This run uses the ASAP7 PDK with modified .lib files. The gates' delay, capacitance and power values were changed, so the results differ from those of the original ASAP7. The other PDK files (.lef, .gds, wire RC) are unchanged.

===== src/rtl/mc_processor_core.sv =====
// Multi-cycle MIPS-subset core with one shared memory port using a req/ready handshake.
// A sequencing FSM steps through fetch, decode, execute, memory and writeback, and it traps on illegal encodings.
module mc_processor_core #(
    parameter int unsigned     XLEN     = 32,
    parameter int unsigned     NREGS    = 32,
    parameter logic [XLEN-1:0] PC_RESET = '0
) (
    input  logic            Clk,
    input  logic            Rst,
    output logic            Mem_Req,
    output logic            Mem_We,
    output logic [XLEN-1:0] Mem_Addr,
    output logic [XLEN-1:0] Mem_WData,
    input  logic            Mem_Ready,
    input  logic [XLEN-1:0] Mem_RData,
    output logic            Retire,
    output logic [XLEN-1:0] Retire_PC,
    output logic            Trap
);

    localparam int unsigned RW = (NREGS > 1) ? $clog2(NREGS) : 1;

    localparam logic [5:0] OP_RTYPE = 6'h00;
    localparam logic [5:0] OP_J     = 6'h02;
    localparam logic [5:0] OP_BEQ   = 6'h04;
    localparam logic [5:0] OP_ADDI  = 6'h08;
    localparam logic [5:0] OP_LW    = 6'h23;
    localparam logic [5:0] OP_SW    = 6'h2B;

    localparam logic [5:0] FN_ADD = 6'h20;
    localparam logic [5:0] FN_SUB = 6'h22;
    localparam logic [5:0] FN_AND = 6'h24;
    localparam logic [5:0] FN_OR  = 6'h25;
    localparam logic [5:0] FN_SLT = 6'h2A;

    typedef enum logic [2:0] {
        S_FETCH  = 3'd0,
        S_DECODE = 3'd1,
        S_EXEC   = 3'd2,
        S_MEM    = 3'd3,
        S_WB     = 3'd4,
        S_TRAP   = 3'd5
    } state_t;

    state_t          state, state_n;
    logic [XLEN-1:0] pc, pc_n;
    logic [31:0]     ir, ir_n;
    logic [XLEN-1:0] ir_pc, ir_pc_n;
    logic [XLEN-1:0] a, a_n, b, b_n;
    logic [XLEN-1:0] alu_out, alu_n;
    logic [XLEN-1:0] mdr, mdr_n;
    logic [XLEN-1:0] rf [NREGS];

    logic            rf_we;
    logic [RW-1:0]   rf_wa;
    logic [XLEN-1:0] rf_wd;

    logic            mem_req_n, mem_we_n, retire_n, trap_n;
    logic [XLEN-1:0] mem_addr_n, mem_wdata_n, retire_pc_n;

    // Instruction fields
    logic [5:0]      op, funct;
    logic [RW-1:0]   rs, rt, rd;
    logic [XLEN-1:0] imm;
    logic            legal;

    assign op    = ir[31:26];
    assign funct = ir[5:0];
    assign rs    = ir[21 +: RW];
    assign rt    = ir[16 +: RW];
    assign rd    = ir[11 +: RW];
    assign imm   = {{(XLEN-16){ir[15]}}, ir[15:0]};

    always_comb begin
        legal = 1'b0;
        case (op)
            OP_RTYPE: begin
                case (funct)
                    FN_ADD, FN_SUB, FN_AND, FN_OR, FN_SLT: legal = 1'b1;
                    default:                               legal = 1'b0;
                endcase
            end
            OP_J, OP_BEQ, OP_ADDI, OP_LW, OP_SW: legal = 1'b1;
            default:                             legal = 1'b0;
        endcase
    end

    // State register
    always_ff @(posedge Clk) begin
        if (Rst) state <= S_FETCH;
        else     state <= state_n;
    end

    // Next state, datapath updates and registered-output next values
    always_comb begin
        state_n     = state;
        pc_n        = pc;
        ir_n        = ir;
        ir_pc_n     = ir_pc;
        a_n         = a;
        b_n         = b;
        alu_n       = alu_out;
        mdr_n       = mdr;
        rf_we       = 1'b0;
        rf_wa       = '0;
        rf_wd       = '0;
        retire_n    = 1'b0;
        mem_we_n    = Mem_We;
        mem_addr_n  = Mem_Addr;
        mem_wdata_n = Mem_WData;

        case (state)
            S_FETCH: begin
                if (Mem_Req && Mem_Ready) begin
                    ir_n    = Mem_RData[31:0];
                    ir_pc_n = pc;
                    pc_n    = pc + XLEN'(4);
                    state_n = S_DECODE;
                end
            end
            S_DECODE: begin
                a_n = rf[rs];
                b_n = rf[rt];
                if (!legal) begin
                    state_n = S_TRAP;
                end else if (op == OP_J) begin
                    pc_n     = {pc[XLEN-1:28], ir[25:0], 2'b00};
                    retire_n = 1'b1;
                    state_n  = S_FETCH;
                end else begin
                    state_n = S_EXEC;
                end
            end
            S_EXEC: begin
                case (op)
                    OP_BEQ: begin
                        if (a == b) pc_n = pc + {imm[XLEN-3:0], 2'b00};
                        retire_n = 1'b1;
                        state_n  = S_FETCH;
                    end
                    OP_LW, OP_SW: begin
                        alu_n   = a + imm;
                        state_n = S_MEM;
                    end
                    OP_ADDI: begin
                        alu_n   = a + imm;
                        state_n = S_WB;
                    end
                    default: begin
                        case (funct)
                            FN_SUB:  alu_n = a - b;
                            FN_AND:  alu_n = a & b;
                            FN_OR:   alu_n = a | b;
                            FN_SLT:  alu_n = XLEN'($signed(a) < $signed(b));
                            default: alu_n = a + b;
                        endcase
                        state_n = S_WB;
                    end
                endcase
            end
            S_MEM: begin
                if (Mem_Req && Mem_Ready) begin
                    if (op == OP_SW) begin
                        retire_n = 1'b1;
                        state_n  = S_FETCH;
                    end else begin
                        mdr_n   = Mem_RData;
                        state_n = S_WB;
                    end
                end
            end
            S_WB: begin
                rf_we    = 1'b1;
                rf_wa    = (op == OP_RTYPE) ? rd : rt;
                rf_wd    = (op == OP_LW) ? mdr : alu_out;
                retire_n = 1'b1;
                state_n  = S_FETCH;
            end
            default: state_n = S_TRAP;
        endcase

        // Memory outputs follow the state being entered so they are valid on its first cycle
        mem_req_n = (state_n == S_FETCH) || (state_n == S_MEM);
        if (state_n == S_FETCH) begin
            mem_we_n   = 1'b0;
            mem_addr_n = pc_n;
        end else if (state_n == S_MEM) begin
            mem_we_n   = (op == OP_SW);
            mem_addr_n = alu_n;
            if (op == OP_SW) mem_wdata_n = b;
        end
        retire_pc_n = retire_n ? ir_pc : Retire_PC;
        trap_n      = (state_n == S_TRAP);
    end

    // Datapath, register file and output registers
    always_ff @(posedge Clk) begin
        if (Rst) begin
            pc        <= PC_RESET;
            ir        <= '0;
            ir_pc     <= '0;
            a         <= '0;
            b         <= '0;
            alu_out   <= '0;
            mdr       <= '0;
            Mem_Req   <= 1'b0;
            Mem_We    <= 1'b0;
            Mem_Addr  <= '0;
            Mem_WData <= '0;
            Retire    <= 1'b0;
            Retire_PC <= '0;
            Trap      <= 1'b0;
            for (int i = 0; i < int'(NREGS); i++) rf[i] <= '0;
        end else begin
            pc        <= pc_n;
            ir        <= ir_n;
            ir_pc     <= ir_pc_n;
            a         <= a_n;
            b         <= b_n;
            alu_out   <= alu_n;
            mdr       <= mdr_n;
            Mem_Req   <= mem_req_n;
            Mem_We    <= mem_we_n;
            Mem_Addr  <= mem_addr_n;
            Mem_WData <= mem_wdata_n;
            Retire    <= retire_n;
            Retire_PC <= retire_pc_n;
            Trap      <= trap_n;
            if (rf_we && (rf_wa != '0)) rf[rf_wa] <= rf_wd;
        end
    end

endmodule


===== config.mk =====
export PLATFORM = asap7
export DESIGN_NAME = mc_processor_core
export DESIGN_NICKNAME = d
export VERILOG_FILES = /design/src/rtl/mc_processor_core.sv
export SDC_FILE = /design/constraint.sdc
export NUM_CORES = 2
export LEC_CHECK = 0
export ABC_AREA = 1
export BC_NLDM_LIB_FILES = /design/modified/asap7sc7p5t_AO_RVT_FF_nldm_211120.lib /design/modified/asap7sc7p5t_INVBUF_RVT_FF_nldm_220122.lib /design/modified/asap7sc7p5t_OA_RVT_FF_nldm_211120.lib /design/modified/asap7sc7p5t_SIMPLE_RVT_FF_nldm_211120.lib /design/modified/asap7sc7p5t_SEQ_RVT_FF_nldm_220123.lib
export BUFFER_PORTS_ARGS = -buffer_cell BUFx2_ASAP7_75t_R
export CORE_MARGIN = 2.5
export CORE_UTILIZATION = 60
export CORNER = BC
export CTS_CLUSTER_SIZE = 24
export DETAILED_ROUTE_END_ITERATION = 8
export PLACE_DENSITY = 0.87
export SYNTH_ARGS = -nofsm -noshare
export SYNTH_HDL_FRONTEND = slang
export SYNTH_SLANG_ARGS = --single-unit
export TNS_END_PERCENT = 30

===== constraint.sdc =====
# times in ps, capacitances in fF
create_clock -name Clk -period 700 [get_ports Clk]
set_clock_uncertainty 20 [all_clocks]
set_input_delay 210 -clock Clk [delete_from_list [all_inputs] [get_ports Clk]]
set_output_delay 210 -clock Clk [all_outputs]
set_load 1 [all_outputs]

===== asap7_excerpts/config.mk =====
# Excerpt of asap7/config.mk
# The design's config.mk overrides what is set with ?=.
export DONT_USE_CELLS          = *x1p*_ASAP7* *xp*_ASAP7*
export DONT_USE_CELLS          += SDF* ICG*
export IO_PLACER_H             ?= M4
export IO_PLACER_V             ?= M5
export PLACE_DENSITY ?= 0.60
export MIN_ROUTING_LAYER       ?= M2
export MIN_CLK_ROUTING_LAYER   ?= M4
export MAX_ROUTING_LAYER       ?= M7

===== asap7_excerpts/tech.lef =====
# Excerpt of asap7/lef/asap7_tech_1x_201209.lef
LAYER M1
  TYPE ROUTING ;
  DIRECTION VERTICAL ;
  PITCH 0.036 ;
  WIDTH 0.018 ;
END M1
LAYER M2
  TYPE ROUTING ;
  DIRECTION HORIZONTAL ;
  WIDTH 0.018 ;
  PITCH 0.045 0.036 ;
END M2
LAYER M3
  TYPE ROUTING ;
  DIRECTION VERTICAL ;
  PITCH 0.036 ;
  WIDTH 0.018 ;
END M3
LAYER M4
  TYPE ROUTING ;
  DIRECTION HORIZONTAL ;
  PITCH 0.048 ;
  WIDTH 0.024 ;
END M4
LAYER M5
  TYPE ROUTING ;
  DIRECTION VERTICAL ;
  PITCH 0.048 ;
  WIDTH 0.024 ;
END M5
LAYER M6
  TYPE ROUTING ;
  DIRECTION HORIZONTAL ;
  PITCH 0.064 ;
  WIDTH 0.032 ;
END M6
LAYER M7
  TYPE ROUTING ;
  DIRECTION VERTICAL ;
  PITCH 0.064 ;
  WIDTH 0.032 ;
  TYPE ROUTING ;
  DIRECTION VERTICAL ;
END M7
# Excerpt of asap7/lef/asap7sc7p5t_28_R_1x_220121a.lef
SITE asap7sc7p5t
  CLASS CORE ;
  SIZE 0.054 BY 0.270 ;
END asap7sc7p5t

===== asap7_excerpts/setRC.tcl =====
# Excerpt of asap7/setRC.tcl
# Resistance in kohm and capacitance in fF, per um of wire. Final timing uses extracted values instead.
set_layer_rc -layer M2 -resistance 4.62311E-02 -capacitance 1.84542E-01
set_layer_rc -layer M3 -resistance 3.63251E-02 -capacitance 1.53955E-01
set_layer_rc -layer M4 -resistance 2.03083E-02 -capacitance 1.89434E-01
set_layer_rc -layer M5 -resistance 1.93005E-02 -capacitance 1.71593E-01
set_layer_rc -layer M6 -resistance 1.18619E-02 -capacitance 1.76146E-01
set_layer_rc -layer M7 -resistance 1.25311E-02 -capacitance 1.47030E-01
set_wire_rc -signal -resistance 3.23151E-02 -capacitance 1.73323E-01
set_wire_rc -clock -resistance 5.13971E-02 -capacitance 1.44549E-01

===== asap7_excerpts/modified/cells.lib =====
/* modified .lib (not the original values) */
/* Excerpt of the modified library that the flow read. Cells: for some kinds of gate, the type with
   the most total area after synthesis. It also covers part of the worst setup path after layout.
   Some of that path's arcs have their delay table, with only the index points near the path's slews
   and loads. Of an arc's conditions, only those that set its delay on the path are kept. Further
   tables are examples, with their first few index points only. Units and nominal conditions, the
   same in each file, are given once. Everything else is left out. */
/* /design/modified/asap7sc7p5t_AO_RVT_FF_nldm_211120.lib (modified) */
library (asap7sc7p5t_AO_RVT_FF_nldm_211120) {
  delay_model : table_lookup;
  capacitive_load_unit (1,ff);
  leakage_power_unit : "1pW";
  time_unit : "1ps";
  voltage_unit : "1V";
  nom_voltage : 0.77;
  lu_table_template (delay_template_7x7_x1) {
    variable_1 : input_net_transition;
    variable_2 : total_output_net_capacitance;
  }
  power_lut_template (power_template_7x7_x1) {
    variable_1 : input_transition_time;
    variable_2 : total_output_net_capacitance;
  }
  cell (AO21x1_ASAP7_75t_R) {
    area : 0.08748;
    leakage_power () {
      value : 77.9143;
    }
    pin (Y) {
      direction : output;
      function : "(A1 * A2) + (B)";
      timing () {
        related_pin : "A1";
        timing_sense : positive_unate;
        timing_type : combinational;
        cell_rise (delay_template_7x7_x1) {
          index_1 ("5, 10");
          index_2 ("0.72, 1.44");
          values ( \
            "16.1202, 19.094", \
            "17.268, 20.2467" \
          );
        }
      }
      internal_power () {
        related_pin : "B";
        when : "(!A1 * !A2)";
        rise_power (power_template_7x7_x1) {
          index_1 ("5, 10, 20");
          index_2 ("0.72, 1.44");
          values ( \
            "0.0859485, 0.0899919", \
            "0.0818216, 0.0851488", \
            "0.0794052, 0.0824212" \
          );
        }
      }
    }
    pin (A1) {
      direction : input;
      capacitance : 0.73781;
      rise_capacitance : 0.73781;
      fall_capacitance : 0.7278;
    }
    pin (A2) {
      direction : input;
      capacitance : 0.754666;
      rise_capacitance : 0.754666;
      fall_capacitance : 0.754461;
    }
    pin (B) {
      direction : input;
      capacitance : 0.755011;
      rise_capacitance : 0.745913;
      fall_capacitance : 0.755011;
    }
  }
}
/* /design/modified/asap7sc7p5t_INVBUF_RVT_FF_nldm_220122.lib (modified) */
library (asap7sc7p5t_INVBUF_RVT_FF_nldm_211120) {
  lu_table_template (delay_template_7x7_x1) {
    variable_1 : input_net_transition;
    variable_2 : total_output_net_capacitance;
  }
  cell (BUFx2_ASAP7_75t_R) {
    area : 0.0729;
    leakage_power () {
      value : 66.1037;
    }
    pin (Y) {
      direction : output;
      function : "A";
    }
    pin (A) {
      direction : input;
      capacitance : 0.738614;
      rise_capacitance : 0.738614;
      fall_capacitance : 0.738184;
    }
  }
  cell (BUFx3_ASAP7_75t_R) {
    area : 0.08748;
    pin (Y) {
      direction : output;
      function : "A";
      timing () {
        related_pin : "A";
        timing_sense : positive_unate;
        timing_type : combinational;
        cell_fall (delay_template_7x7_x1) {
          index_1 ("80, 160, 320");
          index_2 ("11.52, 23.04");
          values ( \
            "43.1116, 53.5949", \
            "54.0868, 64.6339", \
            "69.9909, 80.9578" \
          );
        }
      }
    }
    pin (A) {
      direction : input;
      capacitance : 0.887697;
      rise_capacitance : 0.887508;
      fall_capacitance : 0.887697;
    }
  }
  cell (INVx1_ASAP7_75t_R) {
    area : 0.04374;
    leakage_power () {
      value : 15.3296;
    }
    pin (Y) {
      direction : output;
      function : "!A";
    }
    pin (A) {
      direction : input;
      capacitance : 0.731576;
      rise_capacitance : 0.731535;
      fall_capacitance : 0.731576;
    }
  }
  cell (INVx3_ASAP7_75t_R) {
    area : 0.0729;
    pin (Y) {
      direction : output;
      function : "!A";
      timing () {
        related_pin : "A";
        timing_sense : negative_unate;
        timing_type : combinational;
        cell_rise (delay_template_7x7_x1) {
          index_1 ("40, 80, 160, 320");
          index_2 ("1.44, 2.88, 5.76");
          values ( \
            "10.7208, 14.1803, 19.5369", \
            "14.4776, 19.0406, 26.2798", \
            "20.0583, 26.0875, 35.6577", \
            "28.4014, 36.3415, 48.9297" \
          );
        }
      }
    }
    pin (A) {
      direction : input;
      capacitance : 2.09661;
      rise_capacitance : 2.09578;
      fall_capacitance : 2.09661;
    }
  }
}
/* /design/modified/asap7sc7p5t_OA_RVT_FF_nldm_211120.lib (modified) */
library (asap7sc7p5t_OA_RVT_FF_nldm_211120) {
  lu_table_template (delay_template_7x7_x1) {
    variable_1 : input_net_transition;
    variable_2 : total_output_net_capacitance;
  }
  cell (OA211x2_ASAP7_75t_R) {
    area : 0.11664;
    pin (Y) {
      direction : output;
      function : "(A1 * B * C) + (A2 * B * C)";
      timing () {
        related_pin : "B";
        timing_sense : positive_unate;
        timing_type : combinational;
        when : "(A1 * A2 * C)";
        cell_fall (delay_template_7x7_x1) {
          index_1 ("10, 20, 40");
          index_2 ("5.76, 11.52, 23.04");
          values ( \
            "57.8049, 70.6064, 93.9405", \
            "63.038, 75.9289, 99.26", \
            "74.5982, 87.4061, 110.465" \
          );
        }
      }
    }
    pin (A1) {
      direction : input;
      capacitance : 0.541166;
      rise_capacitance : 0.536639;
      fall_capacitance : 0.541166;
    }
    pin (A2) {
      direction : input;
      capacitance : 0.570419;
      rise_capacitance : 0.570067;
      fall_capacitance : 0.570419;
    }
    pin (B) {
      direction : input;
      capacitance : 0.437017;
      rise_capacitance : 0.437017;
      fall_capacitance : 0.430291;
    }
    pin (C) {
      direction : input;
      capacitance : 0.447261;
      rise_capacitance : 0.447261;
      fall_capacitance : 0.439142;
    }
  }
  cell (OA21x2_ASAP7_75t_R) {
    area : 0.10206;
    leakage_power () {
      value : 111.289;
    }
    pin (Y) {
      direction : output;
      function : "(A1 * B) + (A2 * B)";
    }
    pin (A1) {
      direction : input;
      capacitance : 0.618357;
      rise_capacitance : 0.61012;
      fall_capacitance : 0.618357;
    }
    pin (A2) {
      direction : input;
      capacitance : 0.64849;
      rise_capacitance : 0.64849;
      fall_capacitance : 0.648421;
    }
    pin (B) {
      direction : input;
      capacitance : 0.636321;
      rise_capacitance : 0.636321;
      fall_capacitance : 0.629252;
    }
  }
}
/* /design/modified/asap7sc7p5t_SIMPLE_RVT_FF_nldm_211120.lib (modified) */
library (asap7sc7p5t_SIMPLE_RVT_FF_nldm_250407) {
  lu_table_template (delay_template_7x7) {
    variable_1 : input_net_transition;
    variable_2 : total_output_net_capacitance;
  }
  power_lut_template (power_template_7x7) {
    variable_1 : input_transition_time;
    variable_2 : total_output_net_capacitance;
  }
  cell (AND2x2_ASAP7_75t_R) {
    area : 0.08748;
    cell_leakage_power : 43.867;
    leakage_power () {
      value : 43.867;
    }
    pin (Y) {
      direction : output;
      function : "(A * B)";
      timing () {
        related_pin : "A";
        timing_sense : positive_unate;
        timing_type : combinational;
        cell_rise (delay_template_7x7) {
          index_1 ("5, 10");
          index_2 ("1.44, 2.88, 5.76");
          values ( \
            "19.2043, 22.4927, 28.1651", \
            "20.4862, 23.7714, 29.4364" \
          );
        }
      }
    }
    pin (A) {
      direction : input;
      capacitance : 0.848291;
      rise_capacitance : 0.848291;
      fall_capacitance : 0.831354;
    }
    pin (B) {
      direction : input;
      capacitance : 0.865517;
      rise_capacitance : 0.864208;
      fall_capacitance : 0.865517;
    }
  }
  cell (FAx1_ASAP7_75t_R) {
    area : 0.20412;
    cell_leakage_power : 77.0779;
    leakage_power () {
      value : 77.0779;
    }
    pin (CON) {
      direction : output;
      function : "(!A * !B) + (!A * !CI) + (!B * !CI)";
      timing () {
        related_pin : "A";
        timing_sense : negative_unate;
        timing_type : combinational;
        cell_rise (delay_template_7x7) {
          index_1 ("5, 10");
          index_2 ("0.72, 1.44, 2.88");
          values ( \
            "25.4234, 32.2651, 45.7979", \
            "27.8747, 34.7393, 48.3123" \
          );
        }
      }
    }
    pin (SN) {
      direction : output;
      function : "(A * B * !CI) + (A * !B * CI) + (!A * B * CI) + (!A * !B * !CI)";
    }
    pin (A) {
      direction : input;
      capacitance : 2.10458;
      rise_capacitance : 2.10458;
      fall_capacitance : 2.10264;
    }
    pin (B) {
      direction : input;
      capacitance : 2.30924;
      rise_capacitance : 2.30587;
      fall_capacitance : 2.30924;
    }
    pin (CI) {
      direction : input;
      capacitance : 1.70083;
      rise_capacitance : 1.69851;
      fall_capacitance : 1.70083;
    }
  }
  cell (NAND2x1_ASAP7_75t_R) {
    area : 0.08748;
    cell_leakage_power : 37.9719;
    leakage_power () {
      value : 37.9719;
    }
    pin (Y) {
      direction : output;
      function : "(!A) + (!B)";
      timing () {
        related_pin : "B";
        timing_sense : negative_unate;
        timing_type : combinational;
        cell_fall (delay_template_7x7) {
          index_1 ("10, 20, 40");
          index_2 ("0.72, 1.44");
          values ( \
            "10.8756, 14.082", \
            "13.1713, 17.4277", \
            "15.7742, 21.4863" \
          );
        }
      }
      internal_power () {
        related_pin : "B";
        rise_power (power_template_7x7) {
          index_1 ("5, 10, 20");
          index_2 ("0.72, 1.44, 2.88");
          values ( \
            "0.264172, 0.288825, 0.311383", \
            "0.24094, 0.26233, 0.287209", \
            "0.232727, 0.245523, 0.26269" \
          );
        }
      }
    }
    pin (A) {
      direction : input;
      capacitance : 1.23004;
      rise_capacitance : 1.23004;
      fall_capacitance : 1.19165;
    }
    pin (B) {
      direction : input;
      capacitance : 1.23183;
      rise_capacitance : 1.22999;
      fall_capacitance : 1.23183;
    }
  }
  cell (NOR2x1_ASAP7_75t_R) {
    area : 0.08748;
    cell_leakage_power : 31.6523;
    leakage_power () {
      value : 31.6523;
    }
    pin (Y) {
      direction : output;
      function : "(!A * !B)";
      timing () {
        related_pin : "A";
        timing_sense : negative_unate;
        timing_type : combinational;
        cell_rise (delay_template_7x7) {
          index_1 ("5, 10, 20");
          index_2 ("0.72, 1.44");
          values ( \
            "11.2577, 14.392", \
            "13.2798, 16.5141", \
            "15.8849, 19.7412" \
          );
        }
      }
    }
    pin (A) {
      direction : input;
      capacitance : 1.61237;
      rise_capacitance : 1.55807;
      fall_capacitance : 1.61237;
    }
    pin (B) {
      direction : input;
      capacitance : 1.6342;
      rise_capacitance : 1.6342;
      fall_capacitance : 1.6313;
    }
  }
  cell (OR4x1_ASAP7_75t_R) {
    area : 0.10206;
    pin (Y) {
      direction : output;
      function : "(A) + (B) + (C) + (D)";
      timing () {
        related_pin : "B";
        timing_sense : positive_unate;
        timing_type : combinational;
        cell_fall (delay_template_7x7) {
          index_1 ("20, 40");
          index_2 ("11.52, 23.04");
          values ( \
            "58.1451, 85.892", \
            "62.436, 90.2013" \
          );
        }
      }
    }
    pin (A) {
      direction : input;
      capacitance : 0.768608;
      rise_capacitance : 0.768608;
      fall_capacitance : 0.766795;
    }
    pin (B) {
      direction : input;
      capacitance : 0.717965;
      rise_capacitance : 0.704508;
      fall_capacitance : 0.717965;
    }
    pin (C) {
      direction : input;
      capacitance : 0.716431;
      rise_capacitance : 0.701609;
      fall_capacitance : 0.716431;
    }
    pin (D) {
      direction : input;
      capacitance : 0.737618;
      rise_capacitance : 0.721504;
      fall_capacitance : 0.737618;
    }
  }
  cell (OR5x1_ASAP7_75t_R) {
    area : 0.11664;
    cell_leakage_power : 47.7964;
    leakage_power () {
      value : 47.7964;
    }
    pin (Y) {
      direction : output;
      function : "(A) + (B) + (C) + (D) + (E)";
    }
    pin (A) {
      direction : input;
      capacitance : 0.663788;
      rise_capacitance : 0.663788;
      fall_capacitance : 0.66156;
    }
    pin (B) {
      direction : input;
      capacitance : 0.611299;
      rise_capacitance : 0.597968;
      fall_capacitance : 0.611299;
    }
    pin (C) {
      direction : input;
      capacitance : 0.608955;
      rise_capacitance : 0.594977;
      fall_capacitance : 0.608955;
    }
    pin (D) {
      direction : input;
      capacitance : 0.60943;
      rise_capacitance : 0.594366;
      fall_capacitance : 0.60943;
    }
    pin (E) {
      direction : input;
      capacitance : 0.657129;
      rise_capacitance : 0.641106;
      fall_capacitance : 0.657129;
    }
  }
  cell (XOR2x2_ASAP7_75t_R) {
    area : 0.16038;
    cell_leakage_power : 72.5512;
    leakage_power () {
      value : 72.5512;
    }
    pin (Y) {
      direction : output;
      function : "(A * !B) + (!A * B)";
      timing () {
        related_pin : "A";
        timing_sense : non_unate;
        timing_type : combinational;
        cell_rise (delay_template_7x7) {
          index_1 ("5, 10");
          index_2 ("1.44, 2.88, 5.76");
          values ( \
            "26.9915, 30.0124, 35.1547", \
            "28.7061, 31.7317, 36.873" \
          );
        }
      }
    }
    pin (A) {
      direction : input;
      capacitance : 0.985868;
      rise_capacitance : 0.909532;
      fall_capacitance : 0.985868;
    }
    pin (B) {
      direction : input;
      capacitance : 1.07092;
      rise_capacitance : 1.07092;
      fall_capacitance : 1.06445;
    }
  }
}
/* /design/modified/asap7sc7p5t_SEQ_RVT_FF_nldm_220123.lib (modified) */
library (asap7sc7p5t_SEQ_RVT_FF_nldm_220123) {
  lu_table_template (delay_template_7x7) {
    variable_1 : input_net_transition;
    variable_2 : total_output_net_capacitance;
  }
  power_lut_template (passive_power_template_7x1) {
    variable_1 : input_transition_time;
  }
  cell (DFFHQNx1_ASAP7_75t_R) {
    area : 0.2916;
    leakage_power () {
      value : 70.8281;
    }
    pin (QN) {
      direction : output;
      function : "IQN";
      timing () {
        related_pin : "CLK";
        timing_sense : non_unate;
        timing_type : rising_edge;
        cell_rise (delay_template_7x7) {
          index_1 ("10, 20");
          index_2 ("5.76, 11.52");
          values ( \
            "70.7684, 92.0103", \
            "74.1991, 95.4219" \
          );
        }
      }
    }
    pin (CLK) {
      direction : input;
      capacitance : 0.762135;
      rise_capacitance : 0.755476;
      fall_capacitance : 0.762135;
      internal_power () {
        when : "(!D * !QN)";
        fall_power (passive_power_template_7x1) {
          index_1 ("5, 10, 20");
          values ( \
            "0.781034, 0.774729, 0.769118" \
          );
        }
      }
    }
    pin (D) {
      direction : input;
      capacitance : 0.907171;
      rise_capacitance : 0.907171;
      fall_capacitance : 0.904114;
    }
    ff (IQN,IQNN) {
      clocked_on : "CLK";
      next_state : "!D";
    }
  }
}

# results with the modified .lib
### Word-level counts from Yosys, hierarchy flattened

Memories as Yosys holds them, arrays and structs flattened. A register that Yosys moved wholly into a read port is not among the register bits.
Cells that the tools add are included.

| word-level totals | value |
|---|---|
| register bits after elaboration | 263 |
| memory bits (writable) | 1024 |
| bits of input ports | 35 |
| output and inout port bits | 100 |
| word-level logic and storage cells | 97 |
| memories | 1 |

| operators by class | value |
|---|---|
| $add $sub $neg | 5 |
| order comparisons | 1 |
| eq/ne operators | 17 |
| multiplexer cells | 39 |
| bitwise gates (word level) | 4 |
| reductions and logical operators | 17 |

Memory list:

| name | depth | width | read ports | clocked after Yosys merged registers in | wr ports | RTL line | source |
|---|---|---|---|---|---|---|---|
| rf | 32 | 32 | 2 | 2 | 32 | 52 | `logic [XLEN-1:0] rf [NREGS];` |

Operators with widths:

| cell | number |
|---|---|
| two-way mux 32 bit | 9 |
| case mux 32 bit (4 select lines) | 1 |
| adder 32 bit | 3 |
| case mux 32 bit (3 select lines) | 1 |
| case mux 32 bit (2 select lines) | 1 |
| two-way mux 28 bit | 2 |
| equality test 6 bit (second input constant) | 7 |
| adder 32 x 3 -> 32 bit (second input constant) | 1 |
| bitwise AND 32 bit | 1 |
| equality test 32 bit | 1 |
| < comparator 32 bit | 1 |
| bitwise OR 32 bit | 1 |
| OR reduction 32 bit | 1 |
| subtractor 32 bit | 1 |
| two-way mux 5 bit | 3 |
| case mux 3 bit (5 select lines) | 1 |
| two-way mux 1 bit | 13 |
| two-way mux 3 bit | 4 |
| OR reduction 5 bit | 2 |
| equality test 3 x 2 -> 1 bit (second input constant) | 3 |
| equality test 3 bit (second input constant) | 2 |
| equality test 6 x 2 -> 1 bit (second input constant) | 1 |
| equality test 6 x 3 -> 1 bit (second input constant) | 1 |
| equality test 6 x 4 -> 1 bit (second input constant) | 1 |
| 16 further kinds | 21 |

### Longest topological paths before layout

| logic depth | value |
|---|---|
| word-level depth | 10 |
| depth in mapped cells | 17 |
| depth with buffers taken out | 16 |

### Worst setup path before layout

OpenSTA, ideal clock, no wires.

| timing path | value |
|---|---|
| kind | flip-flop to flip-flop |
| from | register a[26] (read register of rf) |
| to | register Mem_Addr[0] |
| library setup time | 15.5 ps |
| arrival time | 523.7 ps |
| setup slack | 140.8 ps |
| stages on the path, launching flop included | 17 |
| period minus slack after synthesis | 559.2 ps |
| cell sequence | DFFHQNx1 > XOR2x2 > INVx1 > NAND2x1 > OAI21x1 > AOI21x1 > OAI21x1 > OA211x2 > AO221x1 > AOI21x1 > FAx1 > OA22x2 > AO21x1 > OA21x2 > OA22x2 > OR2x2 > AOI21x1 |

| between the ends | value |
|---|---|
| cells in the longest elaborated chain, start to end | 6 |
| elaborated cells between the ends (all ways) | 10 |

RTL lines:

| what | RTL line | source |
|---|---|---|
| from (decl) | 49 | `logic [XLEN-1:0] a, a_n, b, b_n;` |
| < comparator 32 bit | 154 | `FN_SLT: alu_n = XLEN'($signed(a) < $signed(b));` |
| case mux 32 bit (4 select lines) | 150 | `case (funct)` |
| case mux 32 bit (2 select lines) | 135 | `case (op)` |
| two-way mux 32 bit | 112 | `case (state)` |
| two-way mux 32 bit | 187 | `end else if (state_n == S_MEM) begin` |
| two-way mux 32 bit (*) | 184 | `if (state_n == S_FETCH) begin` |
| to (signal assigned) | 224 | `Mem_Addr <= mem_addr_n;` |
| to (decl) | 12 | `output logic [XLEN-1:0] Mem_Addr,` |

Mark *: on every way between the ends. The rest lies on a longest branch, timed or not. The select of a mux whose other input is x is not followed.
A chain may end at the register's enable or synchronous reset.

### The excerpt's cells in the synthesized netlist

Cells by type:

| cell type | number | total area (um^2) |
|---|---|---|
| DFFHQNx1 | 1319 | 384.620 |
| AO21x1 | 1694 | 148.191 |
| NAND2x1 | 737 | 64.473 |
| BUFx2 | 795 | 57.956 |
| OA21x2 | 536 | 54.704 |
| INVx1 | 1138 | 49.776 |
| XOR2x2 | 138 | 22.132 |
| AND2x2 | 200 | 17.496 |
| OR5x1 | 144 | 16.796 |
| OA211x2 | 115 | 13.414 |
| OR4x1 | 79 | 8.063 |
| NOR2x1 | 86 | 7.523 |
| BUFx3 | 74 | 6.474 |
| FAx1 | 5 | 1.021 |
| INVx3 | 5 | 0.364 |
| other types (34) | 2506 | 318.558 |
| all cells | 9571 | 1171.561 |

### Cell delays on the worst setup path of the routed design

Loads are pin plus wire capacitance. Wire resistance can move a delay away from a plain table lookup.

| launch | value |
|---|---|
| kind | flip-flop to flip-flop |
| launch clock arrival | 99.3 ps |

Arc by arc:

| cell type | arc | edge in and out | input wire delay (ps) | slew at the input (ps) | fanout | output load (fF) | arc delay (ps) |
|---|---|---|---|---|---|---|---|
| DFFHQNx1 | CLK -> QN | rise -> rise | 0.0 | 19.1 | 4 | 6.09 | 74.9 |
| NAND2x2 | B -> Y | rise -> fall | 0.3 | 59.6 | 4 | 3.27 | 25.2 |
| OR4x1 | B -> Y | fall -> fall | 0.2 | 35.3 | 9 | 13.37 | 61.5 |
| INVx3 | A -> Y | fall -> rise | 5.8 | 82.6 | 4 | 4.67 | 23.7 |
| NAND2x1 | B -> Y | rise -> fall | 0.2 | 30.5 | 1 | 0.62 | 13.8 |
| OA211x2 | B -> Y | fall -> fall | 0.0 | 28.3 | 6 | 12.99 | 81.3 |
| INVx4 | A -> Y | fall -> rise | 5.0 | 72.2 | 2 | 3.57 | 17.1 |
| NAND2x2 | B -> Y | rise -> fall | 0.3 | 21.5 | 2 | 5.40 | 23.8 |
| OR2x6 | B -> Y | fall -> fall | 0.6 | 43.0 | 3 | 10.94 | 31.4 |
| INVx5 | A -> Y | fall -> rise | 1.7 | 22.7 | 10 | 18.05 | 20.2 |
| NAND2x2 | B -> Y | rise -> fall | 0.8 | 31.6 | 19 | 36.96 | 80.8 |
| BUFx3 | A -> Y | fall -> fall | 2.5 | 167.6 | 9 | 17.63 | 54.3 |
| OAI22x1 | B2 -> Y | fall -> rise | 13.1 | 60.4 | 1 | 1.04 | 36.2 |

| end of the path | value |
|---|---|
| arrival time | 674.2 ps |
| required time | 754.3 ps |
| setup slack | 80.1 ps |

# results with the modified .lib
==> key figures <==
Placed design
  – Placed cell areas: 1149 µm²
  – I/O Buffers: 134
  – Final HPWL DP: 25000 µm
  – Placer congestion estimate: 0.7057

Cells and area
  – Final Util: 0.6139
  – Number of diodes: 0
  – Area Growth Syn to Fin: 1.111%
  – Fillcell total: 8785
  – Nets: 9131
  – Non-Filler Cell Area, Final: 1185 µm²
  – Fraction of layout cells with a size suffix above 1: 0.1931

Synth
  – Simple-gate share of the synthesized area: 0.1201
  – Post-synth top flop: DFFHQNx1
  – FF+latch count, synth: 1319
  – Main combinational cell family by area after synthesis: compound AO/OA/AOI/OAI gates
  – Synthesized Nets: 9611
  – Syn Inst Count: 9571
  – Synthesized-area fraction occupied by adder cells: 0.0009831
  – Asr flop ratio synth: 0
  – Post-synthesis xor/xnor area fraction: 0.02533
  – Sequential share of the synthesized area: 0.3283
  – Avg Inst Size Synth: 0.1224 µm²
  – Ys Warns: 1
  – Complex-gate fraction of the synthesized area: 0.4232
  – Cell Area, Synth: 1172 µm²
  – Synth unique cells: 49

Routing
  – Vias per Instance: 10.31
  – Avg WL per Cell: 4.007 µm
  – First-pass detailed-route iteration total: 6
  – Post-detailed-route DRC marker count: 0
  – Initial drt markers: 2893
  – Antenna-violating nets left: 0
  – Routed WL: 38220 µm
  – Vias: 98350

STA
  – Fmax: 1613 MHz
  – Hold violation count in the final report: 0
  – Setup_tns: 0 ps
  – Final Max Slew Viols: 80
  – Final min period: 619.9 ps
  – Final setup vio count: 0
  – Pin slew with the least headroom to its limit: 382.1 ps
  – Final Cycle Share: 0.8855
  – Unrepaired setup endpoints after global routing: no
  – Relative slew slack: -0.1941

Min path
  – Min-Delay Path Class: flip-flop to flip-flop

GRT
  – Pin count of the biggest net entering global routing: 110
  – GRT Overall Usage: 0.1792
  – GRT Residual Overflow: 0
  – First-pass GRT wire length: 53360 µm
  – Vias in the first global route: 84350

Floorplan
  – Die Width: 49.19 µm
  – DIE AREA: 2419 µm²
  – Row Count: 162
  – Starting density of the core: 0.6071
  – Core area: 1930 µm²
  – I/O pin count: 135
  – Die span in y: 49.19 µm

Setup path
  – Startpoint class of the critical path: flip-flop
  – Kind of critical path: flip-flop to flip-flop
  – Crit path capture type: flip-flop
  – CP max FO: 19
  – Worst Path Arrival: 674 ps
  – CP required: 754 ps

Status
  – Status: finished, violations left
  – Failing checks: slew limit

Clocking
  – Clock root buffer: BUFx16f
  – PostCTS Resize Cnt: 0
  – Post-CTS Hold Buffers: 0
  – Clock insertion delay at the later pin of the skew report: 105 ps
  – CTS tree: done
  – CTS Buf Count: 68
  – CTS H-tree depth: 3
  – Setup bufs post-CTS: 0
  – Clock-pin slew on the worst setup and hold paths: 22 ps
  – CTS Sinks: 1319
  – Max Root-Sink Buffers: 3

Pwr
  – Max VDD drop: 4.574 mV
  – LEAKAGE: 0.5419 µW
  – PwrDens: 9248 nW/µm²
  – Final Power: 10960 µW

Job
  – Max-Cap Viols: 0
placed cells by master (no fill, tap or decap), types with 133 or more instances in the layout:
cell type,netlist,routed
INVx1,1138,1132
OAI22x1,367,367
AO32x1,315,315
DFFHQNx1,1319,1309
BUFx3,74,144
AO221x1,198,197
AOI21x1,487,487
OA21x2,536,536
OAI21x1,311,311
AO21x1,1694,1686
AO22x1,321,321
AND2x2,200,197
XOR2x2,138,138
BUFx2,795,133
OR5x1,144,144
NAND2x1,737,735
critical path, cell delays in order (launching register included):
cell and delay, ps:
DFFHQNx1 75, NAND2x2 25, OR4x1 61, INVx3 24, NAND2x1 14, OA211x2 81, INVx4 17, NAND2x2 24
OR2x6 31, INVx5 20, NAND2x2 81, BUFx3 54, OAI22x1 36
cell type report:
| type | instances | area [µm²] | area share |
|---|---|---|---|
| timing repair buffer | 346 | 32.67 | 0.02758 |
| inverter | 1166 | 52.05 | 0.04394 |
| clock buffer | 80 | 30.59 | 0.02582 |
| tap | 406 | 11.84 | 0.009994 |
| multi-input combinational | 6190 | 668.1 | 0.5640 |
| sequential | 1319 | 384.9 | 0.3249 |
| clock inverter | 31 | 4.505 | 0.003803 |
final timing paths:
kind                  start    endpoint  slack, ps  cells past startpoint
hold reg to reg   rf[6][16]   rf[6][16]         32                      1
setup / recovery     ir[27]  rf[21][28]         80                     12
setup reg to reg     ir[27]  rf[21][28]         80                     12
hold / removal    rf[6][16]   rf[6][16]         32                      1
sequential cells by signal (all words and copies together) (netlist names), 32 cells and up:
name	cells
Retire_PC	32
pc	32
mdr	32
b	32
alu_out	32
Mem_Addr	32
a	32
Mem_WData	32
rf	992
ir_pc	32
ir	32
report_power, final:
part	leakage [µW]	internal [µW]	switching [µW]	total, µW
logic	0.414	1690	3440	5130
registers	0.103	3240	232	3470
clock network	0.0251	952	1400	2350
synth_stat cells, drive strengths merged (144+ instances only):
cell type | instances | share of area
AOI21 | 487 | 0.048
AO32 | 315 | 0.031
BUF | 896 | 0.058
AO22 | 326 | 0.037
OAI21 | 311 | 0.031
AO221 | 198 | 0.025
INV | 1166 | 0.044
NAND2 | 760 | 0.058
OA21 | 536 | 0.047
OR5 | 144 | 0.014
OAI22 | 367 | 0.046
AND2 | 204 | 0.015
DFFHQN | 1319 | 0.33
AO21 | 1696 | 0.13
per-layer routing:
metal  wire length, µm  track usage  vias up  share of wire
M1                   -            -    32930              -
M2                9288       0.3545    50850           0.24
M3               17380       0.3518    12450           0.45
M4                8872       0.1030     1963           0.23
M5                2460      0.06783      143          0.064
M6                 198     0.004441        9         0.0052
M7                  22    0.0009974        -        0.00058
stage by stage:
step | setup WS (ps) | hold WS, ps | instances
after floorplan | 140.8 | 30.34 | 9571
after global placement | 94.08 | 31.23 | 9426
after detailed placement | 93.29 | 31.82 | 9426
after CTS | 87.97 | 32.00 | 9537
after global routing | 71.40 | 32.70 | 9538
final | 80.12 | 31.98 | 9538
cells by family (layout without fill, tap and decap cells):
logic type               after synthesis  count (layout)
AND/OR/NAND/NOR                     1509            1509
flip-flops                          1319            1319
buffers and inverters               2062            1623
AO/OA/AOI/OAI                       4490            4490
XOR/XNOR                             185             185
adder cells (fa/ha/maj)                6               6
Power figures use the tool's default switching activity.
